<file path="config.mk">
export PLATFORM = asap7
export DESIGN_NAME = sobel_host_ctrl
export DESIGN_NICKNAME = d
export VERILOG_FILES = /design/src/rtl/sobel_ctrl_pkg.sv /design/src/rtl/sobel_wr_monitor.sv /design/src/rtl/sobel_host_ctrl.sv
export SDC_FILE = /design/constraint.sdc
export NUM_CORES = 1
export LEC_CHECK = 0
export BUFFER_PORTS_ARGS = -buffer_cell BUFx2_ASAP7_75t_R
export CORE_ASPECT_RATIO = 0.8
export CORE_MARGIN = 1.2
export CORE_UTILIZATION = 49
export CORNER = WC
export DETAILED_ROUTE_END_ITERATION = 6
export HOLD_SLACK_MARGIN = 3.0
export PLACE_DENSITY = 0.83
export SLEW_MARGIN = 25
export SYNTH_ARGS = -nofsm -noshare
export SYNTH_HDL_FRONTEND = slang
export SYNTH_SLANG_ARGS = --single-unit
export TNS_END_PERCENT = 5
</file>
<file path="constraint.sdc">
# times in ps, capacitances in fF
create_clock -name ap_clk -period 1080 [get_ports ap_clk]
set_input_delay 54 -clock ap_clk [delete_from_list [all_inputs] [get_ports ap_clk]]
set_output_delay 54 -clock ap_clk [all_outputs]
set_load 0.5 [all_outputs]
</file>
<file path="src/rtl/sobel_ctrl_pkg.sv">
// Shared types and constants for the Sobel accelerator host controller.
// Covers FSM state encoding, key width, frame constants and pixel-address packing.
package sobel_ctrl_pkg;

    localparam int unsigned KEY_W        = 3;
    localparam int unsigned DATA_W       = 8;
    localparam int unsigned PIX_W        = 9;
    localparam int unsigned FRAME_DIM    = 510;
    localparam int unsigned FRAME_PIXELS = FRAME_DIM * FRAME_DIM;

    typedef enum logic [4:0] {
        StIdle  = 5'b00001,
        StStart = 5'b00010,
        StRun   = 5'b00100,
        StDone  = 5'b01000,
        StErr   = 5'b10000
    } state_e;

    function automatic logic [2*PIX_W-1:0] pack_addr(input logic [PIX_W-1:0] y,
                                                     input logic [PIX_W-1:0] x);
        return {y, x};
    endfunction

    function automatic logic [PIX_W-1:0] addr_y(input logic [2*PIX_W-1:0] a);
        return a[2*PIX_W-1:PIX_W];
    endfunction

    function automatic logic [PIX_W-1:0] addr_x(input logic [2*PIX_W-1:0] a);
        return a[PIX_W-1:0];
    endfunction

endpackage

</file>
<file path="src/rtl/sobel_wr_monitor.sv">
// Output-memory write responder: counts and checksums in-run writes, forwards
// them as a registered stream, and flags writes that arrive outside a run.
module sobel_wr_monitor
    import sobel_ctrl_pkg::*;
#(
    parameter int unsigned ADDR_W = 18
) (
    input  logic              i_clk,
    input  logic              i_rst_n,
    input  logic              i_in_run,
    input  logic              i_frame_start,
    input  logic              i_clear_stray,
    input  logic              i_ce,
    input  logic              i_we,
    input  logic [ADDR_W-1:0] i_addr,
    input  logic [DATA_W-1:0] i_data,
    output logic [31:0]       o_count,
    output logic [31:0]       o_count_next,
    output logic [31:0]       o_checksum,
    output logic              o_stray,
    output logic              o_valid,
    output logic [ADDR_W-1:0] o_addr,
    output logic [DATA_W-1:0] o_data
);

    logic              w_wr;
    logic              w_hit;
    logic [31:0]       w_count_next;
    logic [31:0]       w_sum_next;
    logic [31:0]       r_count;
    logic [31:0]       r_sum;
    logic              r_stray;
    logic              r_valid;
    logic [ADDR_W-1:0] r_addr;
    logic [DATA_W-1:0] r_data;

    always_comb begin
        w_wr  = i_ce & i_we;
        w_hit = w_wr & i_in_run;
        if (i_frame_start) begin
            w_count_next = '0;
            w_sum_next   = '0;
        end else begin
            // Both accumulators wrap silently modulo 2^32.
            w_count_next = r_count + 32'(w_hit);
            w_sum_next   = r_sum + (w_hit ? 32'(i_data) : 32'd0);
        end
    end

    always_ff @(posedge i_clk or negedge i_rst_n) begin
        if (!i_rst_n) begin
            r_count <= '0;
            r_sum   <= '0;
            r_stray <= 1'b0;
            r_valid <= 1'b0;
            r_addr  <= '0;
            r_data  <= '0;
        end else begin
            r_count <= w_count_next;
            r_sum   <= w_sum_next;
            r_valid <= w_hit;
            if (w_hit) begin
                r_addr <= i_addr;
                r_data <= i_data;
            end
            if (w_wr && !i_in_run) begin
                r_stray <= 1'b1;
            end else if (i_clear_stray) begin
                r_stray <= 1'b0;
            end
        end
    end

    assign o_count      = r_count;
    assign o_count_next = w_count_next;
    assign o_checksum   = r_sum;
    assign o_stray      = r_stray;
    assign o_valid      = r_valid;
    assign o_addr       = r_addr;
    assign o_data       = r_data;

endmodule

</file>
<file path="src/rtl/sobel_host_ctrl.sv">
// Host-side ap_ctrl_hs driver for the keyed Sobel accelerator, with watchdog
// and an output-memory write responder.
module sobel_host_ctrl
    import sobel_ctrl_pkg::*;
#(
    parameter int unsigned ADDR_W          = 18,
    parameter int unsigned EXPECTED_WRITES = FRAME_PIXELS,
    parameter int unsigned TIMEOUT_CYCLES  = 33554432
) (
    input  logic              ap_clk,
    input  logic              ap_rst_n,
    input  logic              cmd_start,
    input  logic [KEY_W-1:0]  cmd_key,
    input  logic              cmd_clear,
    output logic              busy,
    output logic              done_pulse,
    output logic              timeout,
    output logic              count_mismatch,
    output logic              stray_write,
    output logic [31:0]       wr_count,
    output logic [31:0]       checksum,
    output logic              acc_ap_start,
    input  logic              acc_ap_done,
    input  logic              acc_ap_idle,
    input  logic              acc_ap_ready,
    output logic [KEY_W-1:0]  acc_working_key,
    input  logic [ADDR_W-1:0] acc_out_address0,
    input  logic              acc_out_ce0,
    input  logic              acc_out_we0,
    input  logic [DATA_W-1:0] acc_out_d0,
    output logic              m_valid,
    output logic [ADDR_W-1:0] m_addr,
    output logic [DATA_W-1:0] m_data
);

    localparam logic [31:0] WdogLast = 32'(TIMEOUT_CYCLES - 1);
    localparam logic [31:0] ExpCount = 32'(EXPECTED_WRITES);

    state_e           r_state, w_state_next;
    logic             r_start, w_start_next;
    logic [KEY_W-1:0] r_key, w_key_next;
    logic [31:0]      r_wdog, w_wdog_next;
    logic             r_timeout, w_timeout_next;
    logic             r_mismatch, w_mismatch_next;
    logic             r_frame_done, w_frame_done_next;
    logic             w_frame_start;
    logic             w_clear;
    logic             w_in_run;
    logic             w_expired;
    logic [31:0]      w_count_next;

    assign w_in_run  = (r_state == StStart) || (r_state == StRun);
    assign w_expired = (r_wdog == WdogLast);

    always_comb begin
        w_state_next      = r_state;
        w_start_next      = r_start;
        w_key_next        = r_key;
        w_wdog_next       = r_wdog;
        w_timeout_next    = r_timeout;
        w_mismatch_next   = r_mismatch;
        w_frame_done_next = r_frame_done;
        w_frame_start     = 1'b0;
        w_clear           = 1'b0;
        unique case (r_state)
            StIdle: begin
                if (cmd_start) begin
                    w_state_next    = StStart;
                    w_start_next    = 1'b1;
                    w_key_next      = cmd_key;
                    w_wdog_next     = '0;
                    w_mismatch_next = 1'b0;
                    w_frame_start   = 1'b1;
                end
            end
            StStart: begin
                w_wdog_next = r_wdog + 32'd1;
                // Done beats the watchdog; ap_start must fall on the ready edge.
                if (acc_ap_ready && acc_ap_done) begin
                    w_state_next    = StDone;
                    w_start_next    = 1'b0;
                    w_mismatch_next = (w_count_next != ExpCount);
                end else if (w_expired) begin
                    w_state_next   = StErr;
                    w_start_next   = 1'b0;
                    w_timeout_next = 1'b1;
                end else if (acc_ap_ready) begin
                    w_state_next = StRun;
                    w_start_next = 1'b0;
                end
            end
            StRun: begin
                w_wdog_next = r_wdog + 32'd1;
                if (acc_ap_done) begin
                    w_state_next    = StDone;
                    w_mismatch_next = (w_count_next != ExpCount);
                end else if (w_expired) begin
                    w_state_next   = StErr;
                    w_start_next   = 1'b0;
                    w_timeout_next = 1'b1;
                end
            end
            StDone: begin
                w_state_next      = StIdle;
                w_frame_done_next = 1'b1;
            end
            StErr: begin
                if (cmd_clear) begin
                    w_state_next   = StIdle;
                    w_timeout_next = 1'b0;
                    w_clear        = 1'b1;
                end
            end
            default: begin
                w_state_next = StIdle;
                w_start_next = 1'b0;
            end
        endcase
    end

    always_ff @(posedge ap_clk or negedge ap_rst_n) begin
        if (!ap_rst_n) begin
            r_state      <= StIdle;
            r_start      <= 1'b0;
            r_key        <= '0;
            r_wdog       <= '0;
            r_timeout    <= 1'b0;
            r_mismatch   <= 1'b0;
            r_frame_done <= 1'b0;
        end else begin
            r_state      <= w_state_next;
            r_start      <= w_start_next;
            r_key        <= w_key_next;
            r_wdog       <= w_wdog_next;
            r_timeout    <= w_timeout_next;
            r_mismatch   <= w_mismatch_next;
            r_frame_done <= w_frame_done_next;
        end
    end

    sobel_wr_monitor #(
        .ADDR_W (ADDR_W)
    ) u_wr_monitor (
        .i_clk         (ap_clk),
        .i_rst_n       (ap_rst_n),
        .i_in_run      (w_in_run),
        .i_frame_start (w_frame_start),
        .i_clear_stray (w_clear),
        .i_ce          (acc_out_ce0),
        .i_we          (acc_out_we0),
        .i_addr        (acc_out_address0),
        .i_data        (acc_out_d0),
        .o_count       (wr_count),
        .o_count_next  (w_count_next),
        .o_checksum    (checksum),
        .o_stray       (stray_write),
        .o_valid       (m_valid),
        .o_addr        (m_addr),
        .o_data        (m_data)
    );

    assign busy            = w_in_run;
    assign done_pulse      = (r_state == StDone);
    assign timeout         = r_timeout;
    assign count_mismatch  = r_mismatch;
    assign acc_ap_start    = r_start;
    assign acc_working_key = r_key;

    // Once a frame has completed, an idle host implies an idle accelerator.
    a_idle_after_frame: assert property (@(posedge ap_clk) disable iff (!ap_rst_n)
        (r_state == StIdle && r_frame_done) |-> acc_ap_idle);

endmodule

</file>
<file path="asap7_excerpts/config.mk">
# From asap7/config.mk (excerpt)
# A value set with ?= is a default, which the design's own settings replace.
export DONT_USE_CELLS          = *x1p*_ASAP7* *xp*_ASAP7*
export DONT_USE_CELLS          += SDF* ICG*
export IO_PLACER_H             ?= M4
export IO_PLACER_V             ?= M5
export MIN_ROUTING_LAYER       ?= M2
export MIN_CLK_ROUTING_LAYER   ?= M4
export MAX_ROUTING_LAYER       ?= M7
</file>
<file path="asap7_excerpts/tech.lef">
# From asap7/lef/asap7_tech_1x_201209.lef (excerpt)
LAYER M1
  TYPE ROUTING ;
  DIRECTION VERTICAL ;
  PITCH 0.036 ;
  WIDTH 0.018 ;
END M1
LAYER M2
  TYPE ROUTING ;
  DIRECTION HORIZONTAL ;
  WIDTH 0.018 ;
  PITCH 0.045 0.036 ;
END M2
LAYER M3
  TYPE ROUTING ;
  DIRECTION VERTICAL ;
  PITCH 0.036 ;
  WIDTH 0.018 ;
END M3
LAYER M4
  TYPE ROUTING ;
  DIRECTION HORIZONTAL ;
  PITCH 0.048 ;
  WIDTH 0.024 ;
END M4
LAYER M5
  TYPE ROUTING ;
  DIRECTION VERTICAL ;
  PITCH 0.048 ;
  WIDTH 0.024 ;
END M5
LAYER M6
  TYPE ROUTING ;
  DIRECTION HORIZONTAL ;
  PITCH 0.064 ;
  WIDTH 0.032 ;
END M6
LAYER M7
  TYPE ROUTING ;
  DIRECTION VERTICAL ;
  PITCH 0.064 ;
  WIDTH 0.032 ;
  TYPE ROUTING ;
  DIRECTION VERTICAL ;
END M7
# From asap7/lef/asap7sc7p5t_28_R_1x_220121a.lef (excerpt)
SITE asap7sc7p5t
  CLASS CORE ;
  SIZE 0.054 BY 0.270 ;
END asap7sc7p5t
</file>
<file path="asap7_excerpts/setRC.tcl">
# From asap7/setRC.tcl (excerpt)
# kohm/um and fF/um, for estimates until the routed wires are extracted.
set_layer_rc -layer M2 -resistance 4.62311E-02 -capacitance 1.84542E-01
set_layer_rc -layer M3 -resistance 3.63251E-02 -capacitance 1.53955E-01
set_layer_rc -layer M4 -resistance 2.03083E-02 -capacitance 1.89434E-01
set_layer_rc -layer M5 -resistance 1.93005E-02 -capacitance 1.71593E-01
set_layer_rc -layer M6 -resistance 1.18619E-02 -capacitance 1.76146E-01
set_layer_rc -layer M7 -resistance 1.25311E-02 -capacitance 1.47030E-01
set_wire_rc -signal -resistance 3.23151E-02 -capacitance 1.73323E-01
set_wire_rc -clock -resistance 5.13971E-02 -capacitance 1.44549E-01
</file>
<file path="asap7_excerpts/cells.lib">
/* An excerpt, not the whole library; the values are those that the flow read. Cells: for some kinds
   of gate, the type with the most instances after synthesis (run 1). It also covers part of the
   worst setup path after synthesis (run 1). Some of that path's arcs have their delay table, with
   only the index points near the path's slews and loads. Where several tables fit an arc's edges,
   the slowest sets its delay; tables that set no delay on this path are left out. The other tables
   are samples, cut to their first index points. All files have the units and conditions of the
   first. Other cells, attributes and tables are omitted. */
/* asap7/lib/NLDM/asap7sc7p5t_INVBUF_RVT_SS_nldm_220122.lib.gz */
library (asap7sc7p5t_INVBUF_RVT_SS_nldm_211120) {
  delay_model : table_lookup;
  capacitive_load_unit (1,ff);
  leakage_power_unit : "1pW";
  time_unit : "1ps";
  voltage_unit : "1V";
  input_threshold_pct_fall : 50;
  input_threshold_pct_rise : 50;
  nom_temperature : 100;
  nom_voltage : 0.63;
  output_threshold_pct_fall : 50;
  output_threshold_pct_rise : 50;
  slew_lower_threshold_pct_fall : 10;
  slew_lower_threshold_pct_rise : 10;
  slew_upper_threshold_pct_fall : 90;
  slew_upper_threshold_pct_rise : 90;
  operating_conditions (PVT_0P63V_100C) {
    process : 1;
    temperature : 100;
    voltage : 0.63;
  }
  lu_table_template (delay_template_7x7_x1) {
    variable_1 : input_net_transition;
    variable_2 : total_output_net_capacitance;
  }
  cell (BUFx2_ASAP7_75t_R) {
    area : 0.0729;
    pin (Y) {
      direction : output;
      function : "A";
      timing () {
        related_pin : "A";
        timing_sense : positive_unate;
        timing_type : combinational;
        cell_rise (delay_template_7x7_x1) {
          index_1 ("10, 20, 40, 80, 160");
          index_2 ("2.88, 5.76, 11.52");
          values ( \
            "31.6256, 41.1868, 59.9505", \
            "35.1704, 44.8399, 63.53", \
            "41.9959, 51.6744, 70.2806", \
            "52.3365, 62.1418, 80.8792", \
            "66.7068, 76.5867, 95.437" \
          );
        }
      }
    }
    pin (A) {
      direction : input;
      capacitance : 0.5065;
      rise_capacitance : 0.5065;
      fall_capacitance : 0.506375;
    }
  }
  cell (INVx1_ASAP7_75t_R) {
    area : 0.04374;
    leakage_power () {
      value : 707.158;
    }
    pin (Y) {
      direction : output;
      function : "!A";
    }
    pin (A) {
      direction : input;
      capacitance : 0.578766;
      rise_capacitance : 0.578766;
      fall_capacitance : 0.578112;
    }
  }
}
/* asap7/lib/NLDM/asap7sc7p5t_OA_RVT_SS_nldm_211120.lib.gz */
library (asap7sc7p5t_OA_RVT_SS_nldm_211120) {
  lu_table_template (delay_template_7x7_x1) {
    variable_1 : input_net_transition;
    variable_2 : total_output_net_capacitance;
  }
  cell (OA211x2_ASAP7_75t_R) {
    area : 0.11664;
    pin (Y) {
      direction : output;
      function : "(A1 * B * C) + (A2 * B * C)";
      timing () {
        related_pin : "A1";
        timing_sense : positive_unate;
        timing_type : combinational;
        cell_fall (delay_template_7x7_x1) {
          index_1 ("20, 40, 80");
          index_2 ("2.88, 5.76, 11.52");
          values ( \
            "58.3237, 67.9616, 84.1614", \
            "62.9885, 72.6912, 88.8438", \
            "72.1268, 81.8807, 97.9023" \
          );
        }
      }
    }
    pin (A1) {
      direction : input;
      capacitance : 0.452518;
      rise_capacitance : 0.450054;
      fall_capacitance : 0.452518;
    }
    pin (A2) {
      direction : input;
      capacitance : 0.481403;
      rise_capacitance : 0.481403;
      fall_capacitance : 0.480953;
    }
    pin (B) {
      direction : input;
      capacitance : 0.364942;
      rise_capacitance : 0.364942;
      fall_capacitance : 0.359935;
    }
    pin (C) {
      direction : input;
      capacitance : 0.375156;
      rise_capacitance : 0.375156;
      fall_capacitance : 0.368269;
    }
  }
}
/* asap7/lib/NLDM/asap7sc7p5t_SEQ_RVT_SS_nldm_220123.lib */
library (asap7sc7p5t_SEQ_RVT_SS_nldm_220123) {
  power_lut_template (passive_power_template_7x1) {
    variable_1 : input_transition_time;
  }
  cell (DFFASRHQNx1_ASAP7_75t_R) {
    area : 0.37908;
    leakage_power () {
      value : 4004.39;
    }
    pin (QN) {
      direction : output;
      function : "IQN";
    }
    pin (CLK) {
      direction : input;
      capacitance : 0.433982;
      rise_capacitance : 0.433982;
      fall_capacitance : 0.433396;
      internal_power () {
        when : "(!D * !RESETN * !SETN * !QN)";
        rise_power (passive_power_template_7x1) {
          index_1 ("5, 10");
          values ( \
            "0.212268, 0.210696" \
          );
        }
      }
    }
    pin (D) {
      direction : input;
      capacitance : 0.527811;
      rise_capacitance : 0.527811;
      fall_capacitance : 0.521693;
    }
    pin (RESETN) {
      direction : input;
      capacitance : 0.704025;
      rise_capacitance : 0.704025;
      fall_capacitance : 0.701066;
    }
    pin (SETN) {
      direction : input;
      capacitance : 1.02641;
      rise_capacitance : 1.02641;
      fall_capacitance : 1.0259;
    }
    ff (IQN,IQNN) {
      clear : "!SETN";
      clocked_on : "CLK";
      next_state : "!D";
      preset : "!RESETN";
    }
  }
}
/* asap7/lib/NLDM/asap7sc7p5t_SIMPLE_RVT_SS_nldm_211120.lib.gz */
library (asap7sc7p5t_SIMPLE_RVT_SS_nldm_211120) {
  lu_table_template (delay_template_7x7_x1) {
    variable_1 : input_net_transition;
    variable_2 : total_output_net_capacitance;
  }
  power_lut_template (power_template_7x7_x1) {
    variable_1 : input_transition_time;
    variable_2 : total_output_net_capacitance;
  }
  cell (AND2x2_ASAP7_75t_R) {
    area : 0.08748;
    leakage_power () {
      value : 2258.46;
    }
    pin (Y) {
      direction : output;
      function : "(A * B)";
      internal_power () {
        related_pin : "B";
        rise_power (power_template_7x7_x1) {
          index_1 ("5, 10, 20");
          index_2 ("1.44, 2.88, 5.76");
          values ( \
            "0.138848, 0.144898, 0.150271", \
            "0.13715, 0.142799, 0.148319", \
            "0.133599, 0.138831, 0.144043" \
          );
        }
      }
    }
    pin (A) {
      direction : input;
      capacitance : 0.447496;
      rise_capacitance : 0.447496;
      fall_capacitance : 0.437154;
    }
    pin (B) {
      direction : input;
      capacitance : 0.490388;
      rise_capacitance : 0.489888;
      fall_capacitance : 0.490388;
    }
  }
  cell (AND4x1_ASAP7_75t_R) {
    area : 0.10206;
    pin (Y) {
      direction : output;
      function : "(A * B * C * D)";
      timing () {
        related_pin : "B";
        timing_sense : positive_unate;
        timing_type : combinational;
        cell_fall (delay_template_7x7_x1) {
          index_1 ("20, 40, 80");
          index_2 ("1.44, 2.88");
          values ( \
            "31.1112, 38.4477", \
            "37.4677, 44.839", \
            "46.0759, 53.7013" \
          );
        }
      }
    }
    pin (A) {
      direction : input;
      capacitance : 0.553061;
      rise_capacitance : 0.552403;
      fall_capacitance : 0.553061;
    }
    pin (B) {
      direction : input;
      capacitance : 0.510941;
      rise_capacitance : 0.510941;
      fall_capacitance : 0.502132;
    }
    pin (C) {
      direction : input;
      capacitance : 0.507309;
      rise_capacitance : 0.507309;
      fall_capacitance : 0.496968;
    }
    pin (D) {
      direction : input;
      capacitance : 0.526481;
      rise_capacitance : 0.526481;
      fall_capacitance : 0.514802;
    }
  }
  cell (FAx1_ASAP7_75t_R) {
    area : 0.20412;
    pin (CON) {
      direction : output;
      function : "(!A * !B) + (!A * !CI) + (!B * !CI)";
      timing () {
        related_pin : "CI";
        timing_sense : negative_unate;
        timing_type : combinational;
        when : "(!A * B)";
        cell_rise (delay_template_7x7_x1) {
          index_1 ("5, 10, 20");
          index_2 ("1.44, 2.88");
          values ( \
            "37.3704, 55.892", \
            "38.8267, 57.3897", \
            "41.5366, 60.1928" \
          );
        }
      }
    }
    pin (SN) {
      direction : output;
      function : "(A * B * !CI) + (A * !B * CI) + (!A * B * CI) + (!A * !B * !CI)";
    }
    pin (A) {
      direction : input;
      capacitance : 1.68142;
      rise_capacitance : 1.68142;
      fall_capacitance : 1.67812;
    }
    pin (B) {
      direction : input;
      capacitance : 1.83977;
      rise_capacitance : 1.83875;
      fall_capacitance : 1.83977;
    }
    pin (CI) {
      direction : input;
      capacitance : 1.3961;
      rise_capacitance : 1.3915;
      fall_capacitance : 1.3961;
    }
  }
  cell (NAND3x1_ASAP7_75t_R) {
    area : 0.16038;
    pin (Y) {
      direction : output;
      function : "(!A) + (!B) + (!C)";
      timing () {
        related_pin : "C";
        timing_sense : negative_unate;
        timing_type : combinational;
        cell_rise (delay_template_7x7_x1) {
          index_1 ("40, 80, 160");
          index_2 ("1.44, 2.88");
          values ( \
            "38.0944, 47.6489", \
            "51.6593, 62.7538", \
            "71.0444, 86.0838" \
          );
        }
      }
    }
    pin (A) {
      direction : input;
      capacitance : 1.2053;
      rise_capacitance : 1.2042;
      fall_capacitance : 1.2053;
    }
    pin (B) {
      direction : input;
      capacitance : 1.17111;
      rise_capacitance : 1.17111;
      fall_capacitance : 1.12726;
    }
    pin (C) {
      direction : input;
      capacitance : 1.11928;
      rise_capacitance : 1.11928;
      fall_capacitance : 1.06684;
    }
  }
  cell (OR3x1_ASAP7_75t_R) {
    area : 0.08748;
    pin (Y) {
      direction : output;
      function : "(A) + (B) + (C)";
      timing () {
        related_pin : "A";
        timing_sense : positive_unate;
        timing_type : combinational;
        cell_rise (delay_template_7x7_x1) {
          index_1 ("40, 80, 160");
          index_2 ("0.72, 1.44, 2.88");
          values ( \
            "29.8602, 34.7739, 44.2274", \
            "37.109, 42.1131, 51.5927", \
            "46.7594, 51.9287, 61.4441" \
          );
        }
      }
    }
    pin (A) {
      direction : input;
      capacitance : 0.549179;
      rise_capacitance : 0.549179;
      fall_capacitance : 0.548439;
    }
    pin (B) {
      direction : input;
      capacitance : 0.510903;
      rise_capacitance : 0.504309;
      fall_capacitance : 0.510903;
    }
    pin (C) {
      direction : input;
      capacitance : 0.511424;
      rise_capacitance : 0.50249;
      fall_capacitance : 0.511424;
    }
  }
}
</file>
## The excerpt's cells in the synthesized netlist (run 1)

Cells by type:

| cell type | number | area (um^2) |
|---|---|---|
| DFFASRHQNx1 | 135 | 51.176 |
| INVx1 | 118 | 5.161 |
| AND2x2 | 78 | 6.823 |
| OR3x1 | 53 | 4.636 |
| BUFx2 | 30 | 2.187 |
| AND4x1 | 11 | 1.123 |
| OA211x2 | 5 | 0.583 |
| NAND3x1 | 2 | 0.321 |
| FAx1 | 1 | 0.204 |
| types not in the excerpt (35) | 362 | 41.247 |
| total | 795 | 113.462 |

## Slew, load and delay along the worst setup path after synthesis (run 1)

Ideal clock, no wire load.

| start of the path | value |
|---|---|
| kind | register to register |
| launch clock arrival | 0.0 ps |

Arcs:

| cell type | pins | edges | slew at the input (ps) | fanout | load (fF) | cell delay (ps) |
|---|---|---|---|---|---|---|
| DFFASRHQNx1 | CLK to QN | rise to fall | 0.0 | 7 | 4.11 | 110.9 |
| NAND3x1 | C to Y | fall to rise | 71.6 | 3 | 1.61 | 50.1 |
| OR3x1 | A to Y | rise to rise | 53.9 | 1 | 0.51 | 30.9 |
| BUFx2 | A to Y | rise to rise | 13.7 | 9 | 5.52 | 41.7 |
| INVx1 | A to Y | rise to fall | 44.6 | 2 | 1.03 | 21.2 |
| BUFx2 | A to Y | fall to fall | 21.8 | 10 | 5.70 | 45.9 |
| BUFx2 | A to Y | fall to fall | 35.2 | 10 | 5.43 | 49.9 |
| AND3x1 | C to Y | fall to fall | 34.1 | 1 | 1.40 | 36.0 |
| FAx1 | CI to CON | fall to rise | 19.3 | 3 | 2.39 | 53.7 |
| INVx1 | A to Y | rise to fall | 99.7 | 1 | 0.48 | 23.4 |
| AND5x1 | A to Y | fall to fall | 26.2 | 1 | 0.51 | 34.7 |
| OR4x1 | C to Y | fall to fall | 12.2 | 2 | 1.43 | 63.4 |
| AND4x1 | B to Y | fall to fall | 29.9 | 3 | 1.98 | 37.0 |
| OA211x2 | A1 to Y | fall to fall | 24.9 | 5 | 3.28 | 60.8 |
| OAI21x1 | A2 to Y | fall to rise | 33.8 | 6 | 3.04 | 37.3 |
| BUFx2 | A to Y | rise to rise | 56.3 | 10 | 8.19 | 63.8 |
| OR3x1 | B to Y | rise to rise | 63.8 | 1 | 0.51 | 34.3 |
| AND3x1 | B to Y | rise to rise | 14.4 | 1 | 0.53 | 34.4 |

| end of the path | value |
|---|---|
| arrival time | 829.7 ps |
| data required time | 1,044.5 ps |
| setup slack | 214.8 ps |

==> results.txt, run 1 <==
- Run status: complete, no violations
- TritonCTS built the clock tree.
- Clock edge transition at the registers on the reported setup and hold paths: 22 ps
* Final antenna-violating net count: 0
- Pin count of the biggest net entering global routing: 70
- The startpoint identified for the worst register-to-register timing path is r_state[2].
- Upper clock frequency limit: 1170 MHz
* Top delay family on crit path: simple AND/OR/NAND/NOR gates
- For this run, the number of standard cells in the final layout without fillers is 1209.
* Average via count per standard cell: 7.03
- After legalization and detailed placement, the total HPWL measured 1.70 mm.
* List of most frequent post-synthesis cells: 135 x DFFASRHQNx1_ASAP7_75t_R, 118 x INVx1_ASAP7_75t_R, 78 x AND2x2_ASAP7_75t_R
* Critical path fanouts, max: 15
- Starting DRT DRC Count: 217
- Overflow left after global routing: 0
- Subtracting the final worst setup slack from the clock period gives 851 ps.
- Share of cells above drive strength 1: 37.4%
* Number of instances on the worst hold path: 4
* Overall routing resource usage: 9.27%
- Number of port buffers: 136
* Number of top-level design ports: about 140
* CTS sink count: 135
- Combinational cells account for 35.4% of the total power.
- Min-Delay Path Class: in -> reg
- Core Area: roughly 220 um2
- Register bit count reported by yosys: 135
- Final period util: 78.8%
* Number of standard-cell rows in the floorplan: 49
* RSZ-0062 raised after global routing: no
- In this design, the stage delay of the slowest critical-path cell is around 140 ps.
- Clock tree synthesis selected as its root buffer the cell BUFx4_ASAP7_75t_R.
* Number of max-cap violations: 0
- Unique cell type count in the Yosys netlist: 44
- After synthesis, the cell types taking the most area are DFFASRHQNx1_ASAP7_75t_R 45%, XNOR2x2_ASAP7_75t_R 6.6%, AND2x2_ASAP7_75t_R 6.0%.
- Die area: 311 um2
- The H-tree was split into 4 levels.
- The max-slew violation count came to 0.
- Across all register-to-register paths, the minimum setup slack is 229 ps.
- IR analysis of the VDD net gives a maximum drop of 1000 uV.
- In the synthesized netlist the dominant register cell turns out to be DFFASRHQNx1_ASAP7_75t_R.
* Width of the die: 19.4 um
- Num CTS Buffers: 17
* Maximum clock insertion buffer count: 2
* Worst-skew pair later-pin latency: 124 ps
- Critical path, cell by cell: XNOR2x1, OR3x1, INVx1, AND2x2, FAx1, INVx1, AND5x1, OR4x1, AND4x1, OA211x2, OAI21x1, OR4x1, AND3x1
* Data arrival time of the worst path: between 900 and 1000 ps
- Summing over every cut layer, the via total after detailed routing is about 8500.
- From synthesis to final layout, the design area changed by 22.0%.
* Worst reg2reg path endpoint: u_wr_monitor.o_checksum[14]
- Design internal power: 236 uW
- Final #Nets: approximately 1100
* Type of the setup path with the least slack: reg -> reg
* Die Height: 16.0 um
* Static power due to leakage: 1600 nW
- Fill count: 1099
- Residual DRC: 0
- The worst setup path is captured at a flip-flop.
- Worst-case clock skew: 8.23 ps
* Net Sw Frac: 35.1%
- Routability-driven placement finished with a final weighted congestion of 0.562.
* WL per Instance: ~2 um
* Post-Synthesis Cells: 795
* Worst Hold Path EP: r_state[2]
- For the pin with the worst max-slew slack, the measured transition is about 230 ps.
- Total of warnings raised by yosys: 1
* Syn_area_per_cell: 0.143 um2
* Initial DRT Pass Iterations: 4
- Total routed wirelength: 2.38 mm
- Dividing total power by cell area gives a power density of 2640 nW/um2.
* Hold Violations, Final: 0
* Sw power: 128 uW
- The worst register-to-register path has a depth of 13.
* Synth top area share: a little under half
* Most numerous cell in the Yosys netlist: DFFASRHQNx1_ASAP7_75t_R
- Part of the total power dissipated in the clock network: a little over 30%
* Post-synthesis instance area: 113 um2
- Starting Density: 50.6%
- On the critical path, the stage with the largest delay is an instance of DFFASRHQNx1_ASAP7_75t_R.
- The first global-routing pass estimated 3.82 mm of wire.
* Slew margin rel.: 28.9%
- Setup violations remaining at the end of the flow were counted as 0.
- The number of global-route vias before repair is ~7700.
- The number of buffers and inverters on the critical path is 2.
- Startpoint type of the worst setup path: flip-flop
- Summed over all instances, the cell type with the most area after synthesis is DFFASRHQNx1_ASAP7_75t_R.
- The worst hold path begins at acc_ap_ready.
- The number of antenna diodes in the final layout is 0.
- Of the synthesized area, sequential elements account for between 40% and 50%.
* Proportion of register bits with asynchronous set or reset after synthesis: 100%
* CP Data Required Time: 1171 ps
- Adding up every negative setup slack in the final design gives 0 ps.
- Cell count after placement: 1134
- Sequential group share of total power: 33.5%
==> through the flow <==
stage	setup slack [ps]	cell area (um2)	hold slack, ps	power, mW	utilization (%)
after global placement	236	130	82.4	0.249	57.9
after floorplan	215	119	11.2	0.219	-
after global routing	196	138	4.07	0.379	61.7
final	229	138	6.06	0.366	61.7
after CTS	230	138	3.64	0.366	61.6
after detailed placement	233	130	83.1	0.250	57.9
==> power by group through the flow <==
stage                     logic, mW  registers, mW  clock network, mW
final                         0.130          0.123              0.114
after global routing          0.137          0.124              0.119
after CTS                     0.129          0.123              0.115
after detailed placement      0.126          0.124                  0
after global placement        0.125          0.124                  0
after floorplan              0.0976          0.122                  0
==> worst reg2reg max path: stages (launching register included) <==
cell and delay, ps:
DFFASRHQNx1_ASAP7_75t_R 136, XNOR2x1_ASAP7_75t_R 53, OR3x1_ASAP7_75t_R 36, INVx1_ASAP7_75t_R 50, AND2x2_ASAP7_75t_R 59, FAx1_ASAP7_75t_R 60
INVx1_ASAP7_75t_R 24, AND5x1_ASAP7_75t_R 35, OR4x1_ASAP7_75t_R 66, AND4x1_ASAP7_75t_R 40, OA211x2_ASAP7_75t_R 64, OAI21x1_ASAP7_75t_R 99
OR4x1_ASAP7_75t_R 60, AND3x1_ASAP7_75t_R 37
==> final cells by class <==
class                   count  area (um2)  share of cell area (%)
clock buffers              21        4.18                    3.02
clock inverters            10       0.802                   0.579
inverters                 119        5.22                    3.77
tie cells                 135        5.90                    4.27
flip-flops and latches    135        51.2                    37.0
multi-input cells         506        54.3                    39.3
repair buffers            185        13.9                    10.1
well taps                  98        2.86                    2.06
==> cell families after synthesis <==
kind of cell	count (synthesis)	share of synthesized area [%]
adders and majority gates	4	0.527
buffers and inverters	153	6.96
and+or+nand+nor	332	27.6
other	1	0.0386
xor gates and xnor gates	69	9.82
DFF	135	45.1
AOI/OAI and AO/OA	101	9.95
==> cell usage in the layout, fill, tap and decap left out, types with 2 or more instances in the layout <==
| cell | n |
|---|---|
| TIEHIx1_ASAP7_75t_R | 135 |
| BUFx5_ASAP7_75t_R | 2 |
| AO31x2_ASAP7_75t_R | 2 |
| OA211x2_ASAP7_75t_R | 5 |
| NAND2x1_ASAP7_75t_R | 21 |
| OAI22x1_ASAP7_75t_R | 3 |
| AND3x1_ASAP7_75t_R | 41 |
| XNOR2x2_ASAP7_75t_R | 47 |
| NAND3x1_ASAP7_75t_R | 2 |
| OR4x1_ASAP7_75t_R | 48 |
| OR5x1_ASAP7_75t_R | 17 |
| INVx4_ASAP7_75t_R | 5 |
| INVx3_ASAP7_75t_R | 5 |
| AND2x2_ASAP7_75t_R | 78 |
| AO32x1_ASAP7_75t_R | 3 |
| AO21x1_ASAP7_75t_R | 40 |
| AND2x4_ASAP7_75t_R | 4 |
| OA31x2_ASAP7_75t_R | 2 |
| AOI21x1_ASAP7_75t_R | 4 |
| MAJx2_ASAP7_75t_R | 3 |
| AND4x1_ASAP7_75t_R | 11 |
| OR3x1_ASAP7_75t_R | 53 |
| OAI21x1_ASAP7_75t_R | 24 |
| AND5x1_ASAP7_75t_R | 7 |
| INVx1_ASAP7_75t_R | 118 |
| OR5x2_ASAP7_75t_R | 2 |
| XNOR2x1_ASAP7_75t_R | 5 |
| OR2x2_ASAP7_75t_R | 20 |
| AO221x1_ASAP7_75t_R | 2 |
| OR4x2_ASAP7_75t_R | 3 |
| DFFASRHQNx1_ASAP7_75t_R | 135 |
| AOI211x1_ASAP7_75t_R | 2 |
| OA21x2_ASAP7_75t_R | 12 |
| BUFx2_ASAP7_75t_R | 180 |
| BUFx10_ASAP7_75t_R | 20 |
| NOR2x1_ASAP7_75t_R | 21 |
| XOR2x2_ASAP7_75t_R | 17 |
==> flip-flops by register name, summed over array words and instances, names as in the netlist, 3 cells and up <==
name	count
u_wr_monitor.o_checksum	32
r_wdog	32
u_wr_monitor.o_data	8
u_wr_monitor.o_addr	18
r_state	5
acc_working_key	3
u_wr_monitor.o_count	32
==> repair_timing <==
action | 4_1_cts | 5_1_grt
endpoints found under the hold margin | 101 | 0
setup buffers | 0 | 0
hold buffers | 43 | 0
==> metal layers <==
| layer | global-route usage (%) | wire length, um | vias to the layer above |
|---|---|---|---|
| M1 | - | - | 3137 |
| M2 | 23.1 | 926 | 4679 |
| M3 | 17.2 | 1100 | 613 |
| M4 | 2.94 | 281 | 69 |
| M5 | 2.28 | 67 | 0 |
| M6 | 0 | 0 | 0 |
| M7 | 0 | 0 | - |
==> how the worst max path moves through the flow <==
stage | startpoint | to | slack [ps] | depth (start not counted)
floorplan | r_state[0] | u_wr_monitor.o_checksum[28] | 215 | 17
global placement | r_state[2] | u_wr_monitor.o_checksum[14] | 236 | 13
detailed placement | r_state[2] | u_wr_monitor.o_checksum[14] | 233 | 13
CTS | r_state[2] | u_wr_monitor.o_checksum[14] | 230 | 13
global route | r_state[2] | u_wr_monitor.o_checksum[14] | 196 | 13
finish | r_state[2] | u_wr_monitor.o_checksum[14] | 229 | 13
(Power assumes the default switching activity.)
==> run 2: changes to the inputs <==
ABC_AREA = 1   (was not set)
PLACE_DENSITY = 0.82   (was 0.83)
clock period = 875 ps   (was 1080 ps; I/O delays follow)
==> results.txt, run 2 <==
* Root cell of the clock tree: BUFx4_ASAP7_75t_R
* Width of the die: 20.1 um
- At the worst endpoint, the required time is 965 ps.
- Dividing the detail-routed via count by the number of cells gives 6.70.
- The library cells used most frequently in the layout, excluding fill and tap cells, are 228 x BUFx2_ASAP7_75t_R, 199 x INVx1_ASAP7_75t_R, 135 x DFFASRHQNx1_ASAP7_75t_R, 135 x TIEHIx1_ASAP7_75t_R, 109 x NOR2x1_ASAP7_75t_R.
- The number of buffers and inverters on the critical path is 1.
* Number of port buffers: 136
- After detailed routing, the total wire length is 2.71 mm.
- Of the cells placed in the final design, the portion with a size suffix greater than 1 is between 20% and 30%.
- Final Max Slew Viols: 0
- Syn-to-layout area delta: 25.3%
* Residual DRC: 0
- Proportion of register bits with asynchronous set or reset after synthesis: 100%
* Final period util: 88.0%
- Worst-case clock skew: approximately 8.7 ps
* Final antenna-violating net count: 0
* Final GP Congestion: between 0.5 and 0.6
- Die Height: 16.6 um
- The worst setup path is captured at a flip-flop.
- Across the whole layout, storage elements account for 51.2 um2.
- Fill count: around 1300
- Most common cell after layout, fill and taps aside: BUFx2_ASAP7_75t_R
* Die area: 334 um2
- The number of cells on the worst reg-to-reg path is 14.
- In this run the cell area of the synthesized design comes to ~120 um2.
- List of most frequent post-synthesis cells: 200 x INVx1_ASAP7_75t_R, 135 x DFFASRHQNx1_ASAP7_75t_R, 109 x NOR2x1_ASAP7_75t_R
- Cell depth of the worst setup path: 14
- Clock tree from TritonCTS: done
* Synth area leader: DFFASRHQNx1_ASAP7_75t_R
- The worst setup path is launched from a flip-flop.
* Worst-skew pair later-pin latency: about 130 ps
- Post-Synthesis Cells: 961
* Gates resized, CTS repair: 0
* Number of max-cap violations: 0
- Maximum level of the CTS H-tree: 4
- Syn_area_per_cell: approximately 0.13 um2
- After clock tree synthesis, the clock-pin slew on the worst setup and hold paths is 24 ps.
- Setup repair after global routing left no endpoint under its margin.
- Summed over all cells, the static leakage comes to 1720 nW.
- In this run, CTS created clock tree buffers numbering 17.
* Top delay family on crit path: simple AND/OR/NAND/NOR gates
* Largest cells by area after synthesis: DFFASRHQNx1_ASAP7_75t_R 41%, NOR2x1_ASAP7_75t_R 7.7%, INVx1_ASAP7_75t_R 7.1%
* Critical path fanouts, max: 8
- Timing would allow up to around 1300 MHz.
- Core Area: ~250 um2
- Number of standard-cell rows in the floorplan: 52
- Setup violations remaining at the end of the flow were counted as 0.
- Type of the setup path with the least slack: reg -> reg
- Once the floorplan was initialized, standard cells occupied 49.8% of the core.
- Counting instances, the worst hold path has a depth of 5.
- Measured slew at the worst slew-check pin: approximately 210 ps
- The final layout contains 1371 nets.
- Traced cell by cell, the critical path runs through NAND2x1, NOR3x1, OAI21x1, NOR2x1, NAND2x1, INVx1, FAx1, OR3x1, NAND2x1, AO21x2, AOI21x1, NOR2x1, AND2x2, NOR2x2.
- In this run, placement finished with an instance count of ~1300.
* Hold Violations, Final: 0
* Sequential cell area fraction in the yosys report: 41.5%
- Run status: complete, no violations
- The min-delay analysis places its worst path in the category in -> reg.
- Summed negative setup slack over all endpoints: 0 ps
- In this design, the stage delay of the slowest critical-path cell is 124 ps.
* Register bit count reported by yosys: 135
- Wire length of the first global-routing pass: about 4.3 mm
- Pin count of the biggest net entering global routing: 60
- Unique cell type count in the Yosys netlist: 37
* Antenna cells: 0
* Cell occurring most often along the worst timing path: NAND2x1_ASAP7_75t_R
* P per Cell Area: ~3200 nW/um2
- Counting along the longest clock path gives a buffer depth of 2.
- Overall routing resource usage: 9.78%
- In this run, the number of DRC markers left after iteration 0 of detailed routing was 222.
- Among all cell types in the netlist, the one instantiated most often is INVx1_ASAP7_75t_R.
- Leading register cell type out of synthesis: DFFASRHQNx1_ASAP7_75t_R
- Number of top-level design ports: roughly 140
- The largest individual stage delay along the critical path comes from the cell DFFASRHQNx1_ASAP7_75t_R.
* Non-filler instance count after layout: 1449
- Data arrives at the worst endpoint at 860 ps.
- The number of global-route vias before repair is about 9000.
* Routed via count: 9715
* WL per Instance: 1.87 um
- Summing all multi-input logic gate instances after layout gives 61.9 um2.
- Slew margin rel.: 34.2%
- Synth top area share: 41.5%
- Initial DRT Pass Iterations: 4
- The HPWL after detailed placement is 1.98 mm.
- For this run, the number of Yosys warnings is 1.
* Worst supply voltage drop on vdd: 1570 uV
* CTS sink count: 135
- Final critical-path required period: 770 ps
- Summed over all layers, the global routing overflow is 0.
[run 2: cell families (layout without fill, tap and decap cells)]
| kind of cell | after synthesis | after routing | share of synthesized area (%) |
|---|---|---|---|
| compound gates | 190 | 190 | 16.4 |
| flops | 135 | 135 | 41.5 |
| simple gates | 397 | 397 | 31.5 |
| other cells | 1 | 135 | 0.0354 |
| fa+ha+maj | 1 | 1 | 0.165 |
| buf+inv | 221 | 471 | 8.35 |
| xor+xnor | 16 | 16 | 2.08 |
[run 2: worst reg2reg max path: stages, from the launching register on]
cell                     delay [ps]
DFFASRHQNx1_ASAP7_75t_R         124
NAND2x1_ASAP7_75t_R              59
NOR3x1_ASAP7_75t_R               39
OAI21x1_ASAP7_75t_R              78
NOR2x1_ASAP7_75t_R               51
NAND2x1_ASAP7_75t_R              36
INVx1_ASAP7_75t_R                30
FAx1_ASAP7_75t_R                 65
OR3x1_ASAP7_75t_R                48
NAND2x1_ASAP7_75t_R              24
AO21x2_ASAP7_75t_R               58
AOI21x1_ASAP7_75t_R              39
NOR2x1_ASAP7_75t_R               31
AND2x2_ASAP7_75t_R               39
NOR2x2_ASAP7_75t_R               15
[run 2: per-stage QoR]
| step | total power, mW | hold slack [ps] | worst slack, ps | utilization (%) | cell area, um2 |
|---|---|---|---|---|---|
| 3_5_place_dp | 0.331 | 65.4 | 114 | 57.5 | 143 |
| 4_1_cts | 0.488 | 4.59 | 107 | 62.4 | 155 |
| 5_1_grt | 0.508 | 3.05 | 71.9 | 62.4 | 155 |
| 3_3_place_gp | 0.327 | 80.0 | 134 | 57.1 | 142 |
| 2_1_floorplan | 0.283 | 0.908 | 151 | - | 129 |
| 6_report | 0.489 | 7.42 | 105 | 62.4 | 155 |
[run 2: report_power, final]
part / internal (mW) / total, mW / switching [mW]
Clock: 0.0745 / 0.141 / 0.0661
Sequential: 0.136 / 0.153 / 0.0171
Combinational: 0.0882 / 0.195 / 0.105
Total: 0.298 / 0.489 / 0.189
[run 2: cell type report]
type / count / share of cell area, %
Inverter: 204 / 5.83
Clock inverter: 14 / 1.31
Timing Repair Buffer: 235 / 11.6
Tie cell: 135 / 3.82
Multi-Input combinational cell: 604 / 40.0
Clock buffer: 18 / 2.31
Tap cell: 104 / 1.96
Sequential cell: 135 / 33.1
[run 2: final timing paths]
kind / startpoint / end / slack, ps
setup / recovery: r_state[1] / u_wr_monitor.o_checksum[30] / 105
min in group asynchronous: ap_rst_n / u_wr_monitor.o_addr[14] / 12
hold reg to reg: acc_ap_start / acc_ap_start / 84
setup reg to reg: r_state[1] / u_wr_monitor.o_checksum[30] / 105
hold / removal: cmd_clear / timeout / 7
max in group asynchronous: ap_rst_n / u_wr_monitor.o_count[28] / 750
[run 2: timing repair]
item / 4_1_cts / 5_1_grt
hold buffers: 88 / 0
setup buffers: 0 / 0
hold endpoints to repair: 100 / 0
[run 2: metal layers]
metal	GRT usage (%)	wire [um]	vias to the layer above
M5	2.05	61	0
M7	0	0	-
M2	24.1	1050	5363
M6	0	0	0
M3	19.2	1310	602
M1	-	-	3672
M4	2.51	285	78
==> run 3: changes to the inputs <==
BUFFER_PORTS_ARGS = -buffer_cell BUFx3_ASAP7_75t_R   (was -buffer_cell BUFx2_ASAP7_75t_R)
==> results.txt, run 3 (same netlist as run 2, synthesis figures left out) <==
- P per Cell Area: 3220 nW/um2
* Fill count: between 1000 and 1500
* Via count of the first global-routing pass: 8873
- The clock passes through at most 2 buffers.
* Worst-skew pair later-pin latency: 128 ps
* Root cell of the clock tree: BUFx4_ASAP7_75t_R
* Top delay family on crit path: simple AND/OR/NAND/NOR gates
- The top cell types in the final layout, fill and taps aside, are 199 x INVx1_ASAP7_75t_R, 135 x DFFASRHQNx1_ASAP7_75t_R, 135 x TIEHIx1_ASAP7_75t_R, 135 x BUFx3_ASAP7_75t_R, 109 x NOR2x1_ASAP7_75t_R.
- STA puts the critical path data required time at 966 ps.
* Worst-case clock skew: 11.3 ps
* Final setup violation count: 0
* Number of top-level design ports: ~140
- In the finished design, the share of the clock period the worst path needs comes to 87.4%.
- RSZ-0062 raised after global routing: no
* Overall routing resource usage: 9.88%
- In this run, post-CTS hold repair placed 88 buffers.
- TritonCTS built the clock tree.
- The path class of the tightest hold or removal check is in -> reg.
- In the final design database the tool counted around 1400 nets.
- Die area: around 330 um2
- Number of standard-cell rows in the floorplan: between 50 and 60
* Slew margin rel.: 37.5%
- Detailed placement finished with a half-perimeter wire length of ~2.0 mm.
- Number of port buffers: 136
- Routed wl M3: 1.29 mm
- From synthesis to final layout, the design area changed by 26.4%.
* Static power due to leakage: 1820 nW
- The worst setup path is of the reg -> reg kind.
- Number of max-cap violations: 0
- Startpoint type of the worst setup path: flip-flop
* Num CTS Buffers: 17
- Antenna cells: 0
- Total routed wirelength: about 2.7 mm
* WL per Instance: around 1.9 um
- Width of the die: 20.1 um
* Critical path fanouts, max: 8
* Final GP Congestion: around 0.55
- The floorplan step defined a core boundary enclosing 248 um2.
- Run status: complete, no violations
- Critical path, cell by cell: NAND2x2, NOR3x1, OAI21x1, NOR2x1, NAND2x1, INVx1, FAx1, OR3x1, NAND2x1, AO21x2, AOI21x1, NOR2x1, AND2x2, NOR2x2
- The die is 16.6 um tall.
* Starting Density: approximately half
- Among all stages on the critical path, the largest delay is contributed by DFFASRHQNx1_ASAP7_75t_R.
- Clock-pin slew was measured on the worst setup and hold paths at about 25 ps.
- The clock net in this run drives a total of 135 sinks.
* Wire length of the first global-routing pass: 4.35 mm
* Upper clock frequency limit: 1310 MHz
- CP peak stage delay: roughly 130 ps
- In the routed layout, each cell is associated on average with a via count of roughly 6.6.
- Worst supply voltage drop on vdd: around 2000 uV
- Final Max Slew Viols: 0
* Initial DRT Pass Iterations: 4
- Together, buffers and inverters on the worst path number 1.
- For this run, design rule violations remaining after detail routing come to 0.
- The worst setup path is captured at a flip-flop.
* Final antenna-violating net count: 0
- In the final layout, the share of cells above drive strength 1 is 28.3%.
- The count of final hold-check violations came to 0.
- Summing all non-filler instances in the final layout gives an area of 156 um2.
* Most common cell after layout, fill and taps aside: INVx1_ASAP7_75t_R
* Post-CTS Setup Inserts: 0
* Measured slew at the worst slew-check pin: 200 ps
- M2 routed wirelength after detailed routing: 996 um
- Counting I/O delays and the setup requirement, the final critical path takes 765 ps.
- Summing all placed instances gives a cell area of 144 um2.
- In the final timing run, aggregate negative setup slack is 0 ps.
- After global routing the overflow that remains totals 0.
- Data on the critical path arrives at its endpoint at approximately 860 ps.
- Pin count of the biggest net entering global routing: between 70 and 80
- Maximum level of the CTS H-tree: 4
- The detailed router placed about 9500 vias in this run.
- Starting DRT DRC Count: 239
- The routed design uses 322 um of M4 wire.
==> run 3: metrics by stage <==
stage,util (%),setup WS [ps],hold slack [ps],instances,power (mW)
after floorplan,-,151,0.908,1095,0.283
after global placement,57.9,132,77.9,1325,0.336
after detailed placement,58.1,124,78.3,1327,0.340
after CTS,62.9,117,4.29,1447,0.502
after global routing,62.9,77.5,3.17,1448,0.521
final,62.9,110,6.25,1448,0.502
==> run 3: worst paths after layout <==
path | slack [ps] | startpoint | endpoint | depth (start not counted)
max | 110 | r_state[2] | u_wr_monitor.o_checksum[30] | 14
min in group asynchronous | 19 | ap_rst_n | u_wr_monitor.o_addr[13] | 5
max reg2reg | 110 | r_state[2] | u_wr_monitor.o_checksum[30] | 14
min reg2reg | 83 | acc_ap_start | acc_ap_start | 1
max in group asynchronous | 720 | ap_rst_n | r_state[0] | 5
min | 6 | acc_out_d0[2] | u_wr_monitor.o_data[2] | 5
==> run 3: tightest hold or removal path, stage by stage <==
cell	delay (ps)
BUFx2_ASAP7_75t_R	23
BUFx3_ASAP7_75t_R	26
INVx1_ASAP7_75t_R	16
NOR2x2_ASAP7_75t_R	17
AO21x1_ASAP7_75t_R	29
==> run 3: routing by layer <==
| layer | vias to the layer above | global-route usage, % | share of wire, % |
|---|---|---|---|
| M7 | - | 0 | 0 |
| M4 | 85 | 2.68 | 12 |
| M1 | 3670 | - | - |
| M5 | 2 | 2.48 | 3.0 |
| M2 | 5125 | 24.1 | 37 |
| M6 | 0 | 0 | 0 |
| M3 | 648 | 19.2 | 48 |
==> run 3: cell type report <==
| cell class | instances | area, um2 | share of cell area (%) |
|---|---|---|---|
| multi-input combinational | 604 | 61.9 | 39.7 |
| sequential | 135 | 51.2 | 32.8 |
| inverter | 204 | 9.01 | 5.78 |
| clock buffer | 21 | 4.16 | 2.66 |
| clock inverter | 11 | 1.25 | 0.804 |
| tap | 104 | 3.03 | 1.94 |
| timing repair buffer | 234 | 19.6 | 12.5 |
| tie | 135 | 5.90 | 3.79 |
==> run 3: where the power goes <==
part | total [mW] | switching [mW] | internal, mW
Combinational | 0.203 | 0.105 | 0.0965
Sequential | 0.153 | 0.0170 | 0.136
Clock | 0.146 | 0.0631 | 0.0828
Total | 0.502 | 0.186 | 0.315
